This run uses the ASAP7 PDK with modified .lib files. The gates' delay, capacitance and power values were changed, so the results differ from those of the original ASAP7. The other PDK files (.lef, .gds, wire RC) are unchanged.

$ cat src/rtl/clk_ratio_meter.sv
// clk_ratio_meter: samples a divided clock on the reference clock and reports
// its high/low phase lengths, lock on a stable ratio, ratio-change errors and stalls.
module clk_ratio_meter #(
  parameter int CNT_WIDTH  = 16,
  parameter int LOCK_COUNT = 4,
  parameter int TIMEOUT    = 1000
) (
  input  logic                 I_ref_clk,
  input  logic                 I_rst,
  input  logic                 I_meas_en,
  input  logic                 I_clk_in,
  output logic [CNT_WIDTH-1:0] O_high_len,
  output logic [CNT_WIDTH-1:0] O_low_len,
  output logic                 O_valid,
  output logic                 O_locked,
  output logic                 O_err,
  output logic                 O_stall
);

  localparam logic [CNT_WIDTH-1:0] CNT_ONE   = CNT_WIDTH'(1);
  localparam logic [CNT_WIDTH-1:0] TIMEOUT_V = CNT_WIDTH'(TIMEOUT);
  localparam logic [3:0]           LOCK_MAX  = 4'(LOCK_COUNT);

  typedef enum logic [1:0] {
    ST_IDLE,
    ST_SYNC,
    ST_MEASURE
  } state_t;

  state_t               state;
  state_t               state_nxt;

  logic                 sync1;
  logic                 sync2;
  logic                 prev;
  logic                 edge_det;

  logic [CNT_WIDTH-1:0] cnt;
  logic                 cnt_max;
  logic [CNT_WIDTH-1:0] prev_len;
  logic                 has_prev;
  logic [3:0]           match_cnt;
  logic [3:0]           match_inc;
  logic                 same_len;

  logic                 clr;
  logic                 capture;
  logic                 stall_hit;
  logic                 sync_edge;

  assign edge_det  = sync2 != prev;
  assign cnt_max   = cnt == TIMEOUT_V;
  assign same_len  = cnt == prev_len;
  assign match_inc = (match_cnt == LOCK_MAX) ? match_cnt : match_cnt + 4'd1;

  // Synchronize the asynchronous divided clock and keep one delayed copy for edge detection
  always_ff @(posedge I_ref_clk) begin
    if (I_rst) begin
      sync1 <= 1'b0;
      sync2 <= 1'b0;
      prev  <= 1'b0;
    end else begin
      sync1 <= I_clk_in;
      sync2 <= sync1;
      prev  <= sync2;
    end
  end

  // State register
  always_ff @(posedge I_ref_clk) begin
    if (I_rst) state <= ST_IDLE;
    else       state <= state_nxt;
  end

  // Next-state logic; an edge takes priority over a saturated counter
  always_comb begin
    state_nxt = state;
    if (!I_meas_en) begin
      state_nxt = ST_IDLE;
    end else begin
      case (state)
        ST_IDLE:    state_nxt = ST_SYNC;
        ST_SYNC:    if (edge_det) state_nxt = ST_MEASURE;
        ST_MEASURE: if (!edge_det && cnt_max) state_nxt = ST_SYNC;
        default:    state_nxt = ST_IDLE;
      endcase
    end
  end

  // Per-state control strobes for the measurement datapath
  always_comb begin
    clr       = !I_meas_en || (state == ST_IDLE);
    capture   = I_meas_en && (state == ST_MEASURE) && edge_det;
    sync_edge = I_meas_en && (state == ST_SYNC) && edge_det;
    stall_hit = I_meas_en && (state != ST_IDLE) && !edge_det && cnt_max;
  end

  // Phase counting, length capture, lock tracking and stall flag
  always_ff @(posedge I_ref_clk) begin
    if (I_rst) begin
      cnt        <= '0;
      prev_len   <= '0;
      has_prev   <= 1'b0;
      match_cnt  <= '0;
      O_high_len <= '0;
      O_low_len  <= '0;
      O_valid    <= 1'b0;
      O_locked   <= 1'b0;
      O_err      <= 1'b0;
      O_stall    <= 1'b0;
    end else begin
      O_valid <= capture;
      if (clr) begin
        cnt       <= '0;
        has_prev  <= 1'b0;
        match_cnt <= '0;
        O_locked  <= 1'b0;
        O_err     <= 1'b0;
        O_stall   <= 1'b0;
      end else begin
        if (edge_det)     cnt <= CNT_ONE;
        else if (!cnt_max) cnt <= cnt + CNT_ONE;

        if (stall_hit) begin
          O_stall   <= 1'b1;
          O_locked  <= 1'b0;
          match_cnt <= '0;
          has_prev  <= 1'b0;
        end

        if (sync_edge) O_stall <= 1'b0;

        if (capture) begin
          // sync2 high means a rising edge, which closes a low phase
          if (sync2) O_low_len  <= cnt;
          else       O_high_len <= cnt;
          prev_len <= cnt;
          has_prev <= 1'b1;
          if (has_prev) begin
            if (same_len) begin
              match_cnt <= match_inc;
              O_locked  <= match_inc == LOCK_MAX;
            end else begin
              match_cnt <= '0;
              O_locked  <= 1'b0;
              if (O_locked) O_err <= 1'b1;
            end
          end
        end
      end
    end
  end

endmodule

$ cat config.mk
export PLATFORM = asap7
export DESIGN_NAME = clk_ratio_meter
export DESIGN_NICKNAME = d
export VERILOG_FILES = /design/src/rtl/clk_ratio_meter.sv
export SDC_FILE = /design/constraint.sdc
export NUM_CORES = 1
export LEC_CHECK = 0
export ABC_AREA = 1
export BUFFER_PORTS_ARGS = -buffer_cell BUFx3_ASAP7_75t_R
export CORE_ASPECT_RATIO = 1.1
export CORE_MARGIN = 2
export CORE_UTILIZATION = 60
export CORNER = TC
export DETAILED_ROUTE_END_ITERATION = 7
export GPL_ROUTABILITY_DRIVEN = 0
export PLACE_DENSITY = 0.82
export SYNTH_ARGS = -nofsm -noshare
export SYNTH_HDL_FRONTEND = slang
export SYNTH_SLANG_ARGS = --single-unit
export TC_NLDM_LIB_FILES = /design/modified/asap7sc7p5t_AO_RVT_TT_nldm_211120.lib /design/modified/asap7sc7p5t_INVBUF_RVT_TT_nldm_220122.lib /design/modified/asap7sc7p5t_OA_RVT_TT_nldm_211120.lib /design/modified/asap7sc7p5t_SIMPLE_RVT_TT_nldm_211120.lib /design/modified/asap7sc7p5t_SEQ_RVT_TT_nldm_220123.lib
export TNS_END_PERCENT = 20
$ cat constraint.sdc
# times in ps, capacitances in fF
create_clock -name I_ref_clk -period 610 [get_ports I_ref_clk]
set_clock_uncertainty 5 [all_clocks]
set_input_delay 122 -clock I_ref_clk [delete_from_list [all_inputs] [get_ports I_ref_clk]]
set_output_delay 122 -clock I_ref_clk [all_outputs]
set_load 2 [all_outputs]
$ cat asap7_excerpts/config.mk
# From asap7/config.mk (excerpt)
# The design's config.mk overrides what is set with ?=.
export DONT_USE_CELLS          = *x1p*_ASAP7* *xp*_ASAP7*
export DONT_USE_CELLS          += SDF* ICG*
export IO_PLACER_H             ?= M4
export IO_PLACER_V             ?= M5
export PLACE_DENSITY ?= 0.60
export MIN_ROUTING_LAYER       ?= M2
export MIN_CLK_ROUTING_LAYER   ?= M4
export MAX_ROUTING_LAYER       ?= M7
$ cat asap7_excerpts/tech.lef
# From asap7/lef/asap7_tech_1x_201209.lef (excerpt)
LAYER M2
  TYPE ROUTING ;
  DIRECTION HORIZONTAL ;
  WIDTH 0.018 ;
  PITCH 0.045 0.036 ;
END M2
LAYER M3
  TYPE ROUTING ;
  DIRECTION VERTICAL ;
  PITCH 0.036 ;
  WIDTH 0.018 ;
END M3
LAYER M4
  TYPE ROUTING ;
  DIRECTION HORIZONTAL ;
  PITCH 0.048 ;
  WIDTH 0.024 ;
END M4
LAYER M5
  TYPE ROUTING ;
  DIRECTION VERTICAL ;
  PITCH 0.048 ;
  WIDTH 0.024 ;
END M5
LAYER M6
  TYPE ROUTING ;
  DIRECTION HORIZONTAL ;
  PITCH 0.064 ;
  WIDTH 0.032 ;
END M6
LAYER M7
  TYPE ROUTING ;
  DIRECTION VERTICAL ;
  PITCH 0.064 ;
  WIDTH 0.032 ;
  TYPE ROUTING ;
  DIRECTION VERTICAL ;
END M7
# From asap7/lef/asap7sc7p5t_28_R_1x_220121a.lef (excerpt)
SITE asap7sc7p5t
  CLASS CORE ;
  SIZE 0.054 BY 0.270 ;
END asap7sc7p5t
$ cat asap7_excerpts/setRC.tcl
# From asap7/setRC.tcl (excerpt)
# kohm/um and fF/um, for estimates until the routed wires are extracted.
set_layer_rc -layer M2 -resistance 4.62311E-02 -capacitance 1.84542E-01
set_layer_rc -layer M3 -resistance 3.63251E-02 -capacitance 1.53955E-01
set_layer_rc -layer M4 -resistance 2.03083E-02 -capacitance 1.89434E-01
set_layer_rc -layer M5 -resistance 1.93005E-02 -capacitance 1.71593E-01
set_layer_rc -layer M6 -resistance 1.18619E-02 -capacitance 1.76146E-01
set_layer_rc -layer M7 -resistance 1.25311E-02 -capacitance 1.47030E-01
set_wire_rc -signal -resistance 3.23151E-02 -capacitance 1.73323E-01
set_wire_rc -clock -resistance 5.13971E-02 -capacitance 1.44549E-01
$ cat asap7_excerpts/modified/cells.lib
/* modified .lib: these are not the original PDK's values */
/* Excerpt of the modified library that the flow read. It holds, for a selection of cell families,
   the type with the most total area after synthesis of run 1. It also covers part of the worst
   setup path after layout of run 1. Some of that path's arcs have their delay table, with only the
   index points near the path's slews and loads. Further tables are examples, with their first few
   index points only. Units and nominal conditions, the same in each file, are given once.
   Everything else is left out. */
/* /design/modified/asap7sc7p5t_AO_RVT_TT_nldm_211120.lib (modified) */
library (asap7sc7p5t_AO_RVT_TT_nldm_211120) {
  delay_model : table_lookup;
  capacitive_load_unit (1,ff);
  leakage_power_unit : "1pW";
  time_unit : "1ps";
  voltage_unit : "1V";
  nom_voltage : 0.7;
  lu_table_template (delay_template_7x7_x1) {
    variable_1 : input_net_transition;
    variable_2 : total_output_net_capacitance;
  }
  cell (AOI21x1_ASAP7_75t_R) {
    area : 0.11664;
    leakage_power () {
      value : 149.812;
    }
    pin (Y) {
      direction : output;
      function : "(!A1 * !B) + (!A2 * !B)";
      max_capacitance : 23.04;
      timing () {
        related_pin : "A1";
        timing_sense : negative_unate;
        timing_type : combinational;
        cell_rise (delay_template_7x7_x1) {
          index_1 ("20, 40");
          index_2 ("0.36, 0.72");
          values ( \
            "18.0502, 20.9661", \
            "22.2988, 25.8655" \
          );
        }
      }
    }
    pin (A1) {
      direction : input;
      capacitance : 1.17927;
    }
    pin (A2) {
      direction : input;
      capacitance : 1.02109;
    }
    pin (B) {
      direction : input;
      capacitance : 1.20243;
    }
  }
}
/* /design/modified/asap7sc7p5t_INVBUF_RVT_TT_nldm_220122.lib (modified) */
library (asap7sc7p5t_INVBUF_RVT_TT_nldm_211120) {
  lu_table_template (delay_template_7x7_x1) {
    variable_1 : input_net_transition;
    variable_2 : total_output_net_capacitance;
  }
  cell (BUFx2_ASAP7_75t_R) {
    area : 0.0729;
    leakage_power () {
      value : 100.955;
    }
    pin (Y) {
      direction : output;
      function : "A";
      max_capacitance : 92.16;
      timing () {
        related_pin : "A";
        timing_sense : positive_unate;
        timing_type : combinational;
        cell_rise (delay_template_7x7_x1) {
          index_1 ("5, 10");
          index_2 ("1.44, 2.88");
          values ( \
            "18.853, 22.5442", \
            "20.832, 24.4456" \
          );
        }
      }
    }
    pin (A) {
      direction : input;
      capacitance : 0.480851;
    }
  }
  cell (INVx1_ASAP7_75t_R) {
    area : 0.04374;
    leakage_power () {
      value : 73.6687;
    }
    pin (Y) {
      direction : output;
      function : "!A";
      max_capacitance : 46.08;
      timing () {
        related_pin : "A";
        timing_sense : negative_unate;
        timing_type : combinational;
        cell_rise (delay_template_7x7_x1) {
          index_1 ("10, 20, 40, 80");
          index_2 ("0.72, 1.44");
          values ( \
            "8.78635, 11.7321", \
            "11.7091, 15.4213", \
            "15.8468, 20.9056", \
            "21.2946, 28.4045" \
          );
        }
      }
    }
    pin (A) {
      direction : input;
      capacitance : 0.51454;
    }
  }
}
/* /design/modified/asap7sc7p5t_OA_RVT_TT_nldm_211120.lib (modified) */
library (asap7sc7p5t_OA_RVT_TT_nldm_211120) {
  lu_table_template (delay_template_7x7_x1) {
    variable_1 : input_net_transition;
    variable_2 : total_output_net_capacitance;
  }
  power_lut_template (power_template_7x7_x1) {
    variable_1 : input_transition_time;
    variable_2 : total_output_net_capacitance;
  }
  cell (OA21x2_ASAP7_75t_R) {
    area : 0.10206;
    leakage_power () {
      value : 122.697;
    }
    pin (Y) {
      direction : output;
      function : "(A1 * B) + (A2 * B)";
      max_capacitance : 92.16;
      timing () {
        related_pin : "A1";
        timing_sense : positive_unate;
        timing_type : combinational;
        cell_rise (delay_template_7x7_x1) {
          index_1 ("5, 10");
          index_2 ("1.44, 2.88");
          values ( \
            "32.8144, 38.5518", \
            "35.1805, 40.914" \
          );
        }
      }
      internal_power () {
        related_pin : "B";
        when : "(!A1 * A2)";
        rise_power (power_template_7x7_x1) {
          index_1 ("5, 10");
          index_2 ("1.44, 2.88");
          values ( \
            "0.185363, 0.19432", \
            "0.181411, 0.190098" \
          );
        }
      }
    }
    pin (A1) {
      direction : input;
      capacitance : 0.4382;
    }
    pin (A2) {
      direction : input;
      capacitance : 0.462064;
    }
    pin (B) {
      direction : input;
      capacitance : 0.452397;
    }
  }
}
/* /design/modified/asap7sc7p5t_SIMPLE_RVT_TT_nldm_211120.lib (modified) */
library (asap7sc7p5t_SIMPLE_RVT_TT_nldm_211120) {
  lu_table_template (delay_template_7x7_x1) {
    variable_1 : input_net_transition;
    variable_2 : total_output_net_capacitance;
  }
  power_lut_template (power_template_7x7_x1) {
    variable_1 : input_transition_time;
    variable_2 : total_output_net_capacitance;
  }
  cell (AND2x2_ASAP7_75t_R) {
    area : 0.08748;
    leakage_power () {
      value : 134.807;
    }
    pin (Y) {
      direction : output;
      function : "(A * B)";
      max_capacitance : 92.16;
      timing () {
        related_pin : "A";
        timing_sense : positive_unate;
        timing_type : combinational;
        cell_rise (delay_template_7x7_x1) {
          index_1 ("5, 10");
          index_2 ("1.44, 2.88");
          values ( \
            "36.8886, 43.6908", \
            "39.188, 45.9698" \
          );
        }
      }
    }
    pin (A) {
      direction : input;
      capacitance : 0.434993;
    }
    pin (B) {
      direction : input;
      capacitance : 0.47369;
    }
  }
  cell (NAND2x1_ASAP7_75t_R) {
    area : 0.08748;
    leakage_power () {
      value : 62.9525;
    }
    pin (Y) {
      direction : output;
      function : "(!A) + (!B)";
      max_capacitance : 46.08;
      timing () {
        related_pin : "A";
        timing_sense : negative_unate;
        timing_type : combinational;
        cell_fall (delay_template_7x7_x1) {
          index_1 ("5, 10, 20");
          index_2 ("0.72, 1.44, 2.88");
          values ( \
            "9.2749, 11.8861, 17.025", \
            "10.9273, 13.5663, 18.7339", \
            "13.1895, 16.2947, 21.8087" \
          );
        }
      }
      internal_power () {
        related_pin : "B";
        rise_power (power_template_7x7_x1) {
          index_1 ("5, 10");
          index_2 ("0.72, 1.44, 2.88");
          values ( \
            "0.157055, 0.163302, 0.168363", \
            "0.150876, 0.155771, 0.161433" \
          );
        }
      }
    }
    pin (A) {
      direction : input;
      capacitance : 1.00008;
    }
    pin (B) {
      direction : input;
      capacitance : 1.00023;
    }
  }
  cell (NOR2x1_ASAP7_75t_R) {
    area : 0.08748;
    leakage_power () {
      value : 71.3946;
    }
    pin (Y) {
      direction : output;
      function : "(!A * !B)";
      max_capacitance : 46.08;
    }
    pin (A) {
      direction : input;
      capacitance : 0.961306;
    }
    pin (B) {
      direction : input;
      capacitance : 0.976493;
    }
  }
  cell (NOR2x2_ASAP7_75t_R) {
    area : 0.1458;
    pin (Y) {
      direction : output;
      function : "(!A * !B)";
      max_capacitance : 92.16;
      timing () {
        related_pin : "B";
        timing_sense : negative_unate;
        timing_type : combinational;
        cell_fall (delay_template_7x7_x1) {
          index_1 ("20, 40, 80");
          index_2 ("23.04, 46.08, 92.16");
          values ( \
            "64.1132, 113.873, 213.555", \
            "73.5372, 123.215, 222.698", \
            "93.0128, 142.891, 241.963" \
          );
        }
      }
    }
    pin (A) {
      direction : input;
      capacitance : 1.85356;
    }
    pin (B) {
      direction : input;
      capacitance : 1.9688;
    }
  }
  cell (OR3x1_ASAP7_75t_R) {
    area : 0.08748;
    leakage_power () {
      value : 116.568;
    }
    pin (Y) {
      direction : output;
      function : "(A) + (B) + (C)";
      max_capacitance : 46.08;
      timing () {
        related_pin : "A";
        timing_sense : positive_unate;
        timing_type : combinational;
        cell_rise (delay_template_7x7_x1) {
          index_1 ("5, 10, 20");
          index_2 ("0.72, 1.44, 2.88");
          values ( \
            "16.897, 20.7835, 28.1695", \
            "19.0251, 22.9043, 30.3019", \
            "22.6764, 26.565, 33.9707" \
          );
        }
      }
    }
    pin (A) {
      direction : input;
      capacitance : 0.526443;
    }
    pin (B) {
      direction : input;
      capacitance : 0.492225;
    }
    pin (C) {
      direction : input;
      capacitance : 0.49248;
    }
  }
  cell (XNOR2x2_ASAP7_75t_R) {
    area : 0.16038;
    leakage_power () {
      value : 201.056;
    }
    pin (Y) {
      direction : output;
      function : "(A * B) + (!A * !B)";
      max_capacitance : 92.16;
      timing () {
        related_pin : "A";
        timing_sense : positive_unate;
        timing_type : combinational;
        when : "B";
        cell_rise (delay_template_7x7_x1) {
          index_1 ("5, 10");
          index_2 ("1.44, 2.88");
          values ( \
            "40.6663, 47.5293", \
            "42.8104, 49.6725" \
          );
        }
      }
    }
    pin (A) {
      direction : input;
      capacitance : 0.885116;
    }
    pin (B) {
      direction : input;
      capacitance : 0.855717;
    }
  }
}
/* /design/modified/asap7sc7p5t_SEQ_RVT_TT_nldm_220123.lib (modified) */
library (asap7sc7p5t_SEQ_RVT_TT_nldm_220123) {
  lu_table_template (delay_template_7x7) {
    variable_1 : input_net_transition;
    variable_2 : total_output_net_capacitance;
  }
  power_lut_template (passive_power_template_7x1) {
    variable_1 : input_transition_time;
  }
  cell (DFFHQNx1_ASAP7_75t_R) {
    area : 0.2916;
    leakage_power () {
      value : 165.411;
    }
    pin (QN) {
      direction : output;
      function : "IQN";
      max_capacitance : 46.08;
      timing () {
        related_pin : "CLK";
        timing_sense : non_unate;
        timing_type : rising_edge;
        cell_fall (delay_template_7x7) {
          index_1 ("10, 20, 40, 80");
          index_2 ("1.44, 2.88, 5.76, 11.52");
          values ( \
            "76.9788, 89.2042, 107.471, 137.792", \
            "81.7899, 94.0128, 112.285, 142.616", \
            "90.0653, 102.286, 120.561, 150.915", \
            "101.438, 113.665, 131.951, 162.292" \
          );
        }
      }
    }
    pin (CLK) {
      direction : input;
      capacitance : 0.398778;
      internal_power () {
        when : "(!D * !QN)";
        fall_power (passive_power_template_7x1) {
          index_1 ("5, 10, 20");
          values ( \
            "0.550884, 0.547589, 0.541926" \
          );
        }
      }
    }
    pin (D) {
      direction : input;
      capacitance : 0.46941;
    }
    ff (IQN,IQNN) {
      clocked_on : "CLK";
      next_state : "!D";
    }
  }
}
The following results are with the modified .lib, not the original.
======== The excerpt's cells in the synthesized netlist of run 1 ========
instances and area
  cell type         count  total area (um^2)
  DFFHQNx1          78     22.745
  NAND2x1           124    10.848
  OA21x2            68     6.940
  INVx1             86     3.762
  NOR2x1            34     2.974
  BUFx2             32     2.333
  AOI21x1           10     1.166
  NOR2x2            6      0.875
  AND2x2            6      0.525
  OR3x1             4      0.350
  XNOR2x2           1      0.160
  other types (14)  62     6.576
  all cells         511    59.253

======== Worst setup path after layout of run 1, arc by arc ========
Extracted parasitics: loads include the wires, and delays are computed at the effective capacitance, not at the whole load.
launch
  path kind ............................... reg2reg
  clock arrival at the launching flip-flop .. 68.5 ps
arcs
  cell type  pins     edges       wire delay to the input (ps)  input slew (ps)  load (fF)  cell delay (ps)
  DFFHQNx1   CLK->QN  rise->fall  0.0                           36.5             4.90       113.5
  NAND2x2    A->Y     fall->rise  0.2                           73.5             2.14       37.6
  INVx2      A->Y     rise->fall  0.2                           37.7             2.15       14.5
  NOR2x2     B->Y     fall->rise  0.2                           16.6             4.67       24.5
  NOR2x2     B->Y     rise->fall  0.2                           39.2             32.10      87.7
  NAND2x2    B->Y     fall->rise  4.1                           168.0            9.97       90.0
  NAND2x1    B->Y     rise->fall  0.8                           110.7            0.53       19.4
  INVx1      A->Y     fall->rise  0.0                           27.4             1.19       16.0
  NAND2x1    A->Y     rise->fall  0.1                           18.1             1.48       15.8
  AOI21x1    A1->Y    fall->rise  0.2                           28.9             0.68       22.8
at the end point
  arrival time ............................ 516.3 ps
  data required time ...................... 652.0 ps
  slack ................................... 135.7 ps

The following results are with the modified .lib, not the original.
==> results of run 1 <==
==> logic make-up (layout without fill, tap and decap cells) <==
logic type | count (synthesis) | in the layout | synth area share
simple gates | 190 | 190 | 0.298
flops | 78 | 78 | 0.384
compound gates | 106 | 106 | 0.192
buf+inv | 136 | 155 | 0.124
xor+xnor | 1 | 1 | 0.00271
==> where the power goes <==
part	internal, mW	switching [mW]
Clock	0.0267	0.0472
Sequential	0.144	0.000546
Combinational	0.00544	0.00535
Total	0.177	0.0531
==> synth_stat cells (2+ instances only) <==
master | count | share of area
NOR2x1 | 34 | 0.050
AO21x1 | 2 | 0.0030
AND3x1 | 4 | 0.0059
OAI21x1 | 9 | 0.018
OA211x2 | 16 | 0.031
DFFHQNx1 | 78 | 0.38
OR3x1 | 4 | 0.0059
BUFx3 | 4 | 0.0059
BUFx2 | 32 | 0.039
INVx1 | 86 | 0.063
NAND2x1 | 124 | 0.18
NAND3x1 | 3 | 0.0081
NOR2x2 | 6 | 0.015
NAND2x2 | 6 | 0.015
AOI21x1 | 10 | 0.020
INVx2 | 12 | 0.012
OA21x2 | 68 | 0.12
AND2x2 | 6 | 0.0089
==> sequential cells by signal, indices dropped and copies added (netlist names) <==
name / cells
O_err: 1
O_high_len: 16
O_locked: 1
O_low_len: 16
O_stall: 1
O_valid: 1
cnt: 16
has_prev: 1
match_cnt: 4
prev: 1
prev_len: 16
state: 2
sync1: 1
sync2: 1
==> through the flow <==
step	instance area (µm²)	setup WS [ps]	total power, mW
after floorplan	59.3	243	0.161
after global placement	62.2	157	0.162
after detailed placement	62.2	147	0.163
after CTS	63.5	133	0.231
after global routing	63.5	112	0.236
final	63.5	136	0.230
==> cell type report <==
cell class	count	area [µm²]	area share
Multi-Input combinational cell	297	29.2	0.459
Sequential cell	78	22.7	0.358
Inverter	99	4.53	0.0714
Timing Repair Buffer	40	3.50	0.0551
Clock buffer	11	0.933	0.0147
Clock inverter	5	0.394	0.00620
Tap cell	76	2.22	0.0349
==> placed cells by master, fill, tap and decap left out <==
| master | n |
|---|---|
| AOI21x1 | 10 |
| NAND2x2 | 6 |
| INVx3 | 4 |
| NOR2x2 | 6 |
| BUFx2 | 10 |
| OR3x1 | 4 |
| BUFx10 | 1 |
| XNOR2x2 | 1 |
| INVx1 | 86 |
| AOI211x1 | 1 |
| AND2x2 | 6 |
| OR3x2 | 1 |
| BUFx3 | 40 |
| DFFHQNx1 | 78 |
| NOR3x1 | 1 |
| INVx2 | 12 |
| OA211x2 | 16 |
| AO21x1 | 2 |
| OAI21x1 | 9 |
| INVx4 | 2 |
| NAND2x1 | 124 |
| NOR2x1 | 34 |
| NAND3x1 | 3 |
| OR4x1 | 1 |
| AND3x1 | 4 |
| OA21x2 | 68 |
==> worst paths after layout <==
path                  end  depth (start not counted)  slack, ps  start
max          match_cnt[2]                          9        136  sync2
min                  prev                          2         50  I_rst
max reg2reg  match_cnt[2]                          9        136  sync2
min reg2reg         sync2                          1         67  sync1
==> routing by layer <==
| layer | track usage | wire length (µm) | vias up |
|---|---|---|---|
| M7 | 0 | 0 | - |
| M6 | 0 | 0 | 0 |
| M5 | 0.0172 | 16 | 0 |
| M4 | 0.0166 | 63 | 26 |
| M3 | 0.120 | 458 | 142 |
| M2 | 0.137 | 384 | 1886 |
| M1 | - | - | 1566 |
==> reports/metrics.csv, run 1 <==
metric;value;unit
floorplan.die.width;13.5;µm
cts-resized-gates;0;
dpl.cell_count;590;
timing.hold.worst.class;input pin to register;
post_layout_nonfiller_instances;606;
power_density;3620;mW/mm²
worst-path-max-fanout;36;
setup_repair_after_global_routing_missed_its_margin;false;
grt_pass1_wl;1550;µm
fp.dieH;14.4;µm
required;652;ps
worst_slew_pin_slew;207;ps
antenna_cells_inserted;0;
final_net_count;529;
power_leakage;49.9;nW
setup_viol;0;
postCtsSetupBuffers;0;
share_of_synthesized_area_occupied_by_flip_flops_and_latches;0.384;
cap_violations;0;
maxClockFrequency;2110;MHz
post_drt_wl_per_cell;1.52;µm
hold_violations_final;0;
via_count;3620;
total_number_of_placement_rows;38;
dp_hpwl;726;µm
synthFlopType;DFFHQNx1;
wl;922;µm
initial_core_util;0.615;
grt_max_degree;51;
worstPathArrival;516;ps
core;96.4;µm²
synth.avg_cell_area;0.116;µm²
outcome;finished clean;
flop_and_latch_count_out_of_synthesis;78;
yosys_warnings;1;
worst_skew_late_latency;70;ps
syn2layout_area_growth;7.16;%
post_route_cells_drive_above_1_share;0.326;
detail-route-antenna-nets;0;
die_area;194;µm²
detailedRoute.firstPassIterationCount;4;
critPathSlowestCell;DFFHQNx1;
fin_crit;474;ps
detail_route.iter0.violations;77;
synth_async_sr_flop_share;0;
clock_tree.buffer_depth;2;
tritoncts_clock_tree;done;
vias_per_cell;5.97;
post-route-util;0.659;
numCtsBuffers;9;
final.period_utilization;0.778;
grt_overflow;0;
io-pin-count;40;
critPathCaptureType;register;
cts-htree-levels;3;
finalSetupTns;0;ps
number_of_distinct_standard_cells_referenced_by_the_synthesized_netlist;25;
slew-limit-headroom;0.354;
worstSetupStartpointType;register;
worst_hold_slack;49.6;ps
grt_usage;0.0597;
cp_cell_sequence;NAND2x2, INVx2, NOR2x2, NOR2x2, NAND2x2, NAND2x1, INVx1, NAND2x1, AOI21x1;
path_buf_inv;2;
crit_type;register to register;
drc_viols;0;
cell_area_after_synthesis;59.3;µm²
cpPeakStageDelay;113;ps
clk_pin_slew;36;ps
post_cts_hold_buffer_count;0;
worst_path_dominant_cell_family;simple AND/OR/NAND/NOR gates;
slew_viol_final;0;
syn-instance-count;511;
clock_tree.root_cell;BUFx2;
first_global_vias;3501;
buffer_ports.inserted;39;
clock-sinks;78;
maximum_ir_drop_on_the_vdd_rail;0.00122;V
fillCellCount;528;
post_synthesis_net_count;515;
Power figures use the tool's default switching activity.
==> inputs of run 2 (changes only) <==
CORE_UTILIZATION = 54   (was 60)
PLACE_DENSITY = 0.78   (was 0.82)
clock period = 380 ps   (was 610 ps; I/O delays follow)
The following results are with the modified .lib, not the original.
==> run 2 against run 1 <==
Net effect:
- hold slack lost 42 ps
- sequential share of layout area shrank 1.5 points
- final cell count is 4.8% higher
- register-to-register slack worse by 120 ps
- combinational power is 71% higher
- count of clock-buffer cells in the layout unchanged
- fmax up 30%
- critical path type unchanged
- largest cell class unchanged
- first-iteration DRC count shrank 29%
==> reports/metrics.csv, run 2 (synthesized netlist as in run 1, its figures left out) <==
metric;value;unit;change
buffer_ports.inserted;39;;unchanged
outcome;finished clean;;unchanged
power.net_switching;0.0862;mW;was 0.0531 mW
required;425;ps;was 652 ps
worst-path-max-fanout;9;;was 36
ff2ff_path_depth;7;;was 9
core;107;µm²;was 96.4 µm²
floorplan.die.width;14.0;µm;was 13.5 µm
clk_pin_slew;26;ps;was 36 ps
cpPeakStageDelay;97;ps;was 113 ps
critPathCaptureType;register;;unchanged
finalSetupTns;0;ps;unchanged
setup_viol;0;;unchanged
hold_violations_final;0;;unchanged
antenna_cells_inserted;0;;unchanged
clock-sinks;78;;unchanged
tritoncts_clock_tree;done;;unchanged
grt_max_degree;51;;unchanged
syn2layout_area_growth;12.0;%;was 7.16%
first_global_vias;3515;;was 3,501
cp_num_cells;7;;was 9
detail-route-antenna-nets;0;;unchanged
slew_viol_final;0;;unchanged
route.m3.wl;474;µm;was 458 µm
worstSetupStartpointType;register;;unchanged
detailedRoute.firstPassIterationCount;4;;unchanged
worst_path_dominant_cell_family;simple AND/OR/NAND/NOR gates;;unchanged
ff2ff_setup_slack;14;ps;was 136 ps
power_report.internal_total;0.310;mW;was 0.177 mW
dpl.cell_count;616;;was 590
post_layout_nonfiller_instances;635;;was 606
maxClockFrequency;2730;MHz;was 2110 MHz
post_cts_hold_buffer_count;0;;unchanged
initial_core_util;0.555;;was 0.615
dp_hpwl;752;µm;was 726 µm
power_leakage;54.3;nW;was 49.9 nW
layout_common_cells;NAND2x1, INVx1, DFFHQNx1;;unchanged
worst_skew_late_latency;68;ps;was 70 ps
fillCellCount;561;;was 528
clock_tree.root_cell;BUFx4;;was BUFx2
final_net_count;554;;was 529
totalPowerFinal;0.396;mW;was 0.230 mW
final_common_cell;NAND2x1;;unchanged
timing.hold.worst.class;input pin to register;;unchanged
clock_power_frac;0.365;;was 0.322
worst_slew_pin_slew;120;ps;was 207 ps
via_count;3754;;was 3,620
cts-htree-levels;3;;unchanged
combPwrFrac;0.047;;about the same
io-pin-count;40;;unchanged
wl;963;µm;was 922 µm
die_area;210;µm²;was 194 µm²
worstPathArrival;411;ps;was 516 ps
cap_violations;0;;unchanged
grt_usage;0.0567;;was 0.0597
clock_tree.buffer_depth;2;;unchanged
grt_overflow;0;;unchanged
drc_viols;0;;unchanged
slew-limit-headroom;0.626;;was 0.354
power_density;5970;mW/mm²;was 3620 mW/mm²
fp.dieH;15.0;µm;was 14.4 µm
crit_type;register to register;;unchanged
cp_cell_sequence;INVx2, NAND2x1, OR3x2, NOR2x2, NAND2x2, AO21x1, NOR2x1;;was NAND2x2, INVx2, NOR2x2, NOR2x2, NAND2x2, NAND2x1, INVx1, NAND2x1, AOI21x1
total_number_of_placement_rows;40;;was 38
wl_m2;400;µm;was 384 µm
fin_crit;366;ps;was 474 ps
p_seq_frac;0.589;;was 0.631
detail_route.iter0.violations;55;;was 77
maximum_ir_drop_on_the_vdd_rail;0.00286;V;was 0.00122 V
vias_per_cell;5.91;;was 5.97
post_drt_wl_per_cell;1.52;µm;about the same
final.period_utilization;0.963;;was 0.778
setup_repair_after_global_routing_missed_its_margin;true;;was false
path_buf_inv;1;;was 2
critPathSlowestCell;DFFHQNx1;;unchanged
grt_pass1_wl;1580;µm;was 1550 µm
post_route_cells_drive_above_1_share;0.364;;was 0.326
top_signal_layer_used;M5;;unchanged
worst_hold_depth;2;;unchanged
numCtsBuffers;9;;unchanged
power_switching_share;0.218;;was 0.231
detailroute.wirelength.m4;62;µm;was 63 µm
-- run 2: cell types whose count changed in the layout (fill, tap and decap cells not counted), sizes merged --
cell | previous run | this run
BUF | 51 | 76
-- run 2: cell type report --
| cell class | instances | area [µm²] | share of cell area |
|---|---|---|---|
| multi-input combinational | 297 | 29.3 | 0.442 |
| sequential | 78 | 22.7 | 0.343 |
| timing repair buffer | 65 | 5.69 | 0.0857 |
| inverter | 99 | 4.55 | 0.0686 |
| tap | 80 | 2.33 | 0.0352 |
| clock buffer | 11 | 1.30 | 0.0196 |
| clock inverter | 5 | 0.379 | 0.00571 |
-- run 2: per-stage QoR --
stage / util / instance area (µm²) / hold WS, ps / setup WS, ps
3_3_place_gp: 0.602 / 64.2 / 69.5 / -7.71
6_report: 0.622 / 66.3 / 7.36 / 14.0
4_1_cts: 0.617 / 65.9 / 4.85 / -0.532
2_1_floorplan: - / 59.3 / 63.6 / 13.2
5_1_grt: 0.622 / 66.3 / 1.97 / -1.07
3_5_place_dp: 0.602 / 64.2 / 69.4 / -15.7
-- run 2: final timing paths --
path	from	to
worst min register to register	sync1	sync2
worst max-delay path	cnt[1]	cnt[7]
worst min-delay path	I_rst	prev
worst max register to register	cnt[1]	cnt[7]
-- run 2: repair_timing --
action,in CTS,in global routing
resized for setup,1,3
endpoints found under the hold margin,0,0
pin swaps,0,4
setup endpoints to repair,16,30
setup buffers,0,3
-- run 2: power groups by stage --
stage | logic, mW | registers, mW | clock network [mW]
after floorplan | 0.0155 | 0.243 | 0
after global placement | 0.0177 | 0.243 | 0
after detailed placement | 0.0179 | 0.243 | 0
after CTS | 0.0180 | 0.233 | 0.147
after global routing | 0.0194 | 0.233 | 0.155
final | 0.0185 | 0.233 | 0.144
-- run 2: layer usage --
metal / track usage / vias to the layer above
M1: - / 1616
M2: 0.127 / 1980
M3: 0.111 / 130
M4: 0.0166 / 28
M5: 0.0213 / 0
M6: 0 / 0
M7: 0 / -
==> inputs of run 3 (changes only) <==
HOLD_SLACK_MARGIN = 10.0   (was default)
The following results are with the modified .lib, not the original.
==> run 3 against run 2 <==
Net effect:
- sequential share of layout area hardly changed
- register-to-register slack barely moved
- critical endpoint unchanged
- hold slack better by 18 ps
- global-route usage about the same
- die area unchanged
- largest power group unchanged
- setup slack lost 0.31 ps
- final cell count up 0.16%
- non-clock buffer count is 1 higher
==> reports/metrics.csv, run 3 (synthesized netlist as in run 1, its figures left out) <==
metric;value;unit;change
outcome;finished clean;;unchanged
fp.dieH;15.0;µm;unchanged
cap_violations;0;;unchanged
clock_power_frac;0.364;;was 0.365
syn2layout_area_growth;12.1;%;was 12.0%
final_net_count;555;;was 554
grt_pass1_wl;1580;µm;about the same
maxClockFrequency;2730;MHz;about the same
numCtsBuffers;9;;unchanged
io-pin-count;40;;unchanged
hold_violations_final;0;;unchanged
grt_usage;0.0568;;was 0.0567
final.period_utilization;0.964;;was 0.963
floorplan.die.width;14.0;µm;unchanged
clock-sinks;78;;unchanged
p_seq_frac;0.588;;was 0.589
slew_viol_final;0;;unchanged
fin_crit;366;ps;about the same
wl_m2;403;µm;was 400 µm
slew-limit-headroom;0.606;;was 0.626
dp_hpwl;752;µm;unchanged
detail-route-antenna-nets;0;;unchanged
detailroute.wirelength.m4;59;µm;was 62 µm
worstSetupStartpointType;register;;unchanged
worst_path_dominant_cell_family;simple AND/OR/NAND/NOR gates;;unchanged
placedInstanceArea;64.2;µm²;unchanged
critPathSlowestCell;DFFHQNx1;;unchanged
die_area;210;µm²;unchanged
post_route_cells_drive_above_1_share;0.365;;was 0.364
launching_point_of_the_worst_reg2reg_path;cnt[1];;unchanged
crit_type;register to register;;unchanged
ff2ff_path_depth;7;;unchanged
power_leakage;54.3;nW;about the same
required;425;ps;about the same
total_number_of_placement_rows;40;;unchanged
initial_core_util;0.555;;unchanged
layout_common_cells;NAND2x1, INVx1, DFFHQNx1;;unchanged
timing.hold.worst.start;I_rst;;unchanged
cts-htree-levels;3;;unchanged
fillCellCount;560;;was 561
tritoncts_clock_tree;done;;unchanged
clock_tree.buffer_depth;2;;unchanged
post-route-worst-setup-slack;13.7;ps;was 14.0 ps
cp_num_cells;7;;unchanged
power.net_switching;0.0863;mW;was 0.0862 mW
critPathLaunch;cnt[1];;unchanged
antenna_cells_inserted;0;;unchanged
setup_repair_after_global_routing_missed_its_margin;true;;unchanged
power_switching_share;0.218;;about the same
path_buf_inv;1;;unchanged
pre_cts_ws;-15.7;ps;unchanged
combPwrFrac;0.047;;about the same
final_common_cell;NAND2x1;;unchanged
detailedRoute.firstPassIterationCount;4;;unchanged
power_density;5960;mW/mm²;was 5970 mW/mm²
post-route-util;0.622;;about the same
finish.instance_area;66.4;µm²;was 66.3 µm²
via_count;3756;;was 3,754
setup_viol;0;;unchanged
worst_skew_late_latency;68;ps;about the same
maximum_ir_drop_on_the_vdd_rail;0.00286;V;about the same
critPathCaptureType;register;;unchanged
wl;963;µm;unchanged
finalSetupTns;0;ps;unchanged
worst-path-max-fanout;9;;unchanged
cp_cell_sequence;INVx2, NAND2x1, OR3x2, NOR2x2, NAND2x2, AO21x1, NOR2x1;;unchanged
clock_tree.root_cell;BUFx4;;unchanged
first_global_vias;3520;;was 3,515
clk_pin_slew;26;ps;about the same
worstPathArrival;412;ps;was 411 ps
core;107;µm²;unchanged
grt_max_degree;51;;unchanged
post_drt_wl_per_cell;1.51;µm;was 1.52 µm
cpPeakStageDelay;97;ps;about the same
buffer_ports.inserted;39;;unchanged
drc_viols;0;;unchanged
detail_route.iter0.violations;61;;was 55
worst_slew_pin_slew;126;ps;was 120 ps
route.m3.wl;477;µm;was 474 µm
vias_per_cell;5.91;;about the same
power_report.internal_total;0.310;mW;about the same
worst_hold_depth;3;;was 2
timing.hold.worst.class;input pin to register;;unchanged
grt_overflow;0;;unchanged
run 3: final cells by class:
| class | instances | area (µm²) | share of cell area |
|---|---|---|---|
| clock buffer | 11 | 1.30 | 0.0195 |
| multi-input combinational | 297 | 29.3 | 0.442 |
| tap | 80 | 2.33 | 0.0351 |
| timing repair buffer | 66 | 5.76 | 0.0867 |
| inverter | 99 | 4.55 | 0.0685 |
| sequential | 78 | 22.7 | 0.342 |
| clock inverter | 5 | 0.379 | 0.00571 |
run 3: metrics by stage:
stage	hold WS [ps]	cells	power [mW]
floorplan	63.6	511	0.259
global route	20.3	636	0.408
global placement	69.5	616	0.261
finish	24.9	636	0.396
CTS	22.2	633	0.398
detailed placement	69.4	616	0.261
run 3: power by group through the flow:
stage          Sequential [mW]  Combinational (mW)  Clock [mW]
2_1_floorplan            0.243              0.0155           0
3_3_place_gp             0.243              0.0177           0
3_5_place_dp             0.243              0.0179           0
4_1_cts                  0.233              0.0182       0.147
5_1_grt                  0.233              0.0196       0.155
6_report                 0.233              0.0187       0.144
run 3: tightest hold or removal path, delay by kind of cell:
kind,cells,cell delay (ps)
simple gates,1,12
buf+inv,2,34
run 3: per-layer routing:
layer  vias to the layer above  part of all wire  GRT usage
M7                           -                 0          0
M6                           0                 0          0
M5                           0             0.024     0.0206
M4                          28             0.061     0.0168
M3                         131              0.50      0.112
M2                        1979              0.42      0.127
M1                        1618                 -          -
run 3: path summary, 6_finish.rpt:
| path | to | slack, ps |
|---|---|---|
| setup / recovery | cnt[7] | 14 |
| hold / removal | prev | 25 |
| setup reg to reg | cnt[7] | 14 |
| hold reg to reg | sync2 | 66 |
run 3: timing repair:
| action | 4_1_cts | 5_1_grt |
|---|---|---|
| pin swaps | 0 | 4 |
| hold buffers | 1 | 0 |
| setup buffers | 0 | 3 |
| setup endpoints to repair | 16 | 30 |
| endpoints found under the hold margin | 2 | 0 |
| resized for setup | 1 | 3 |
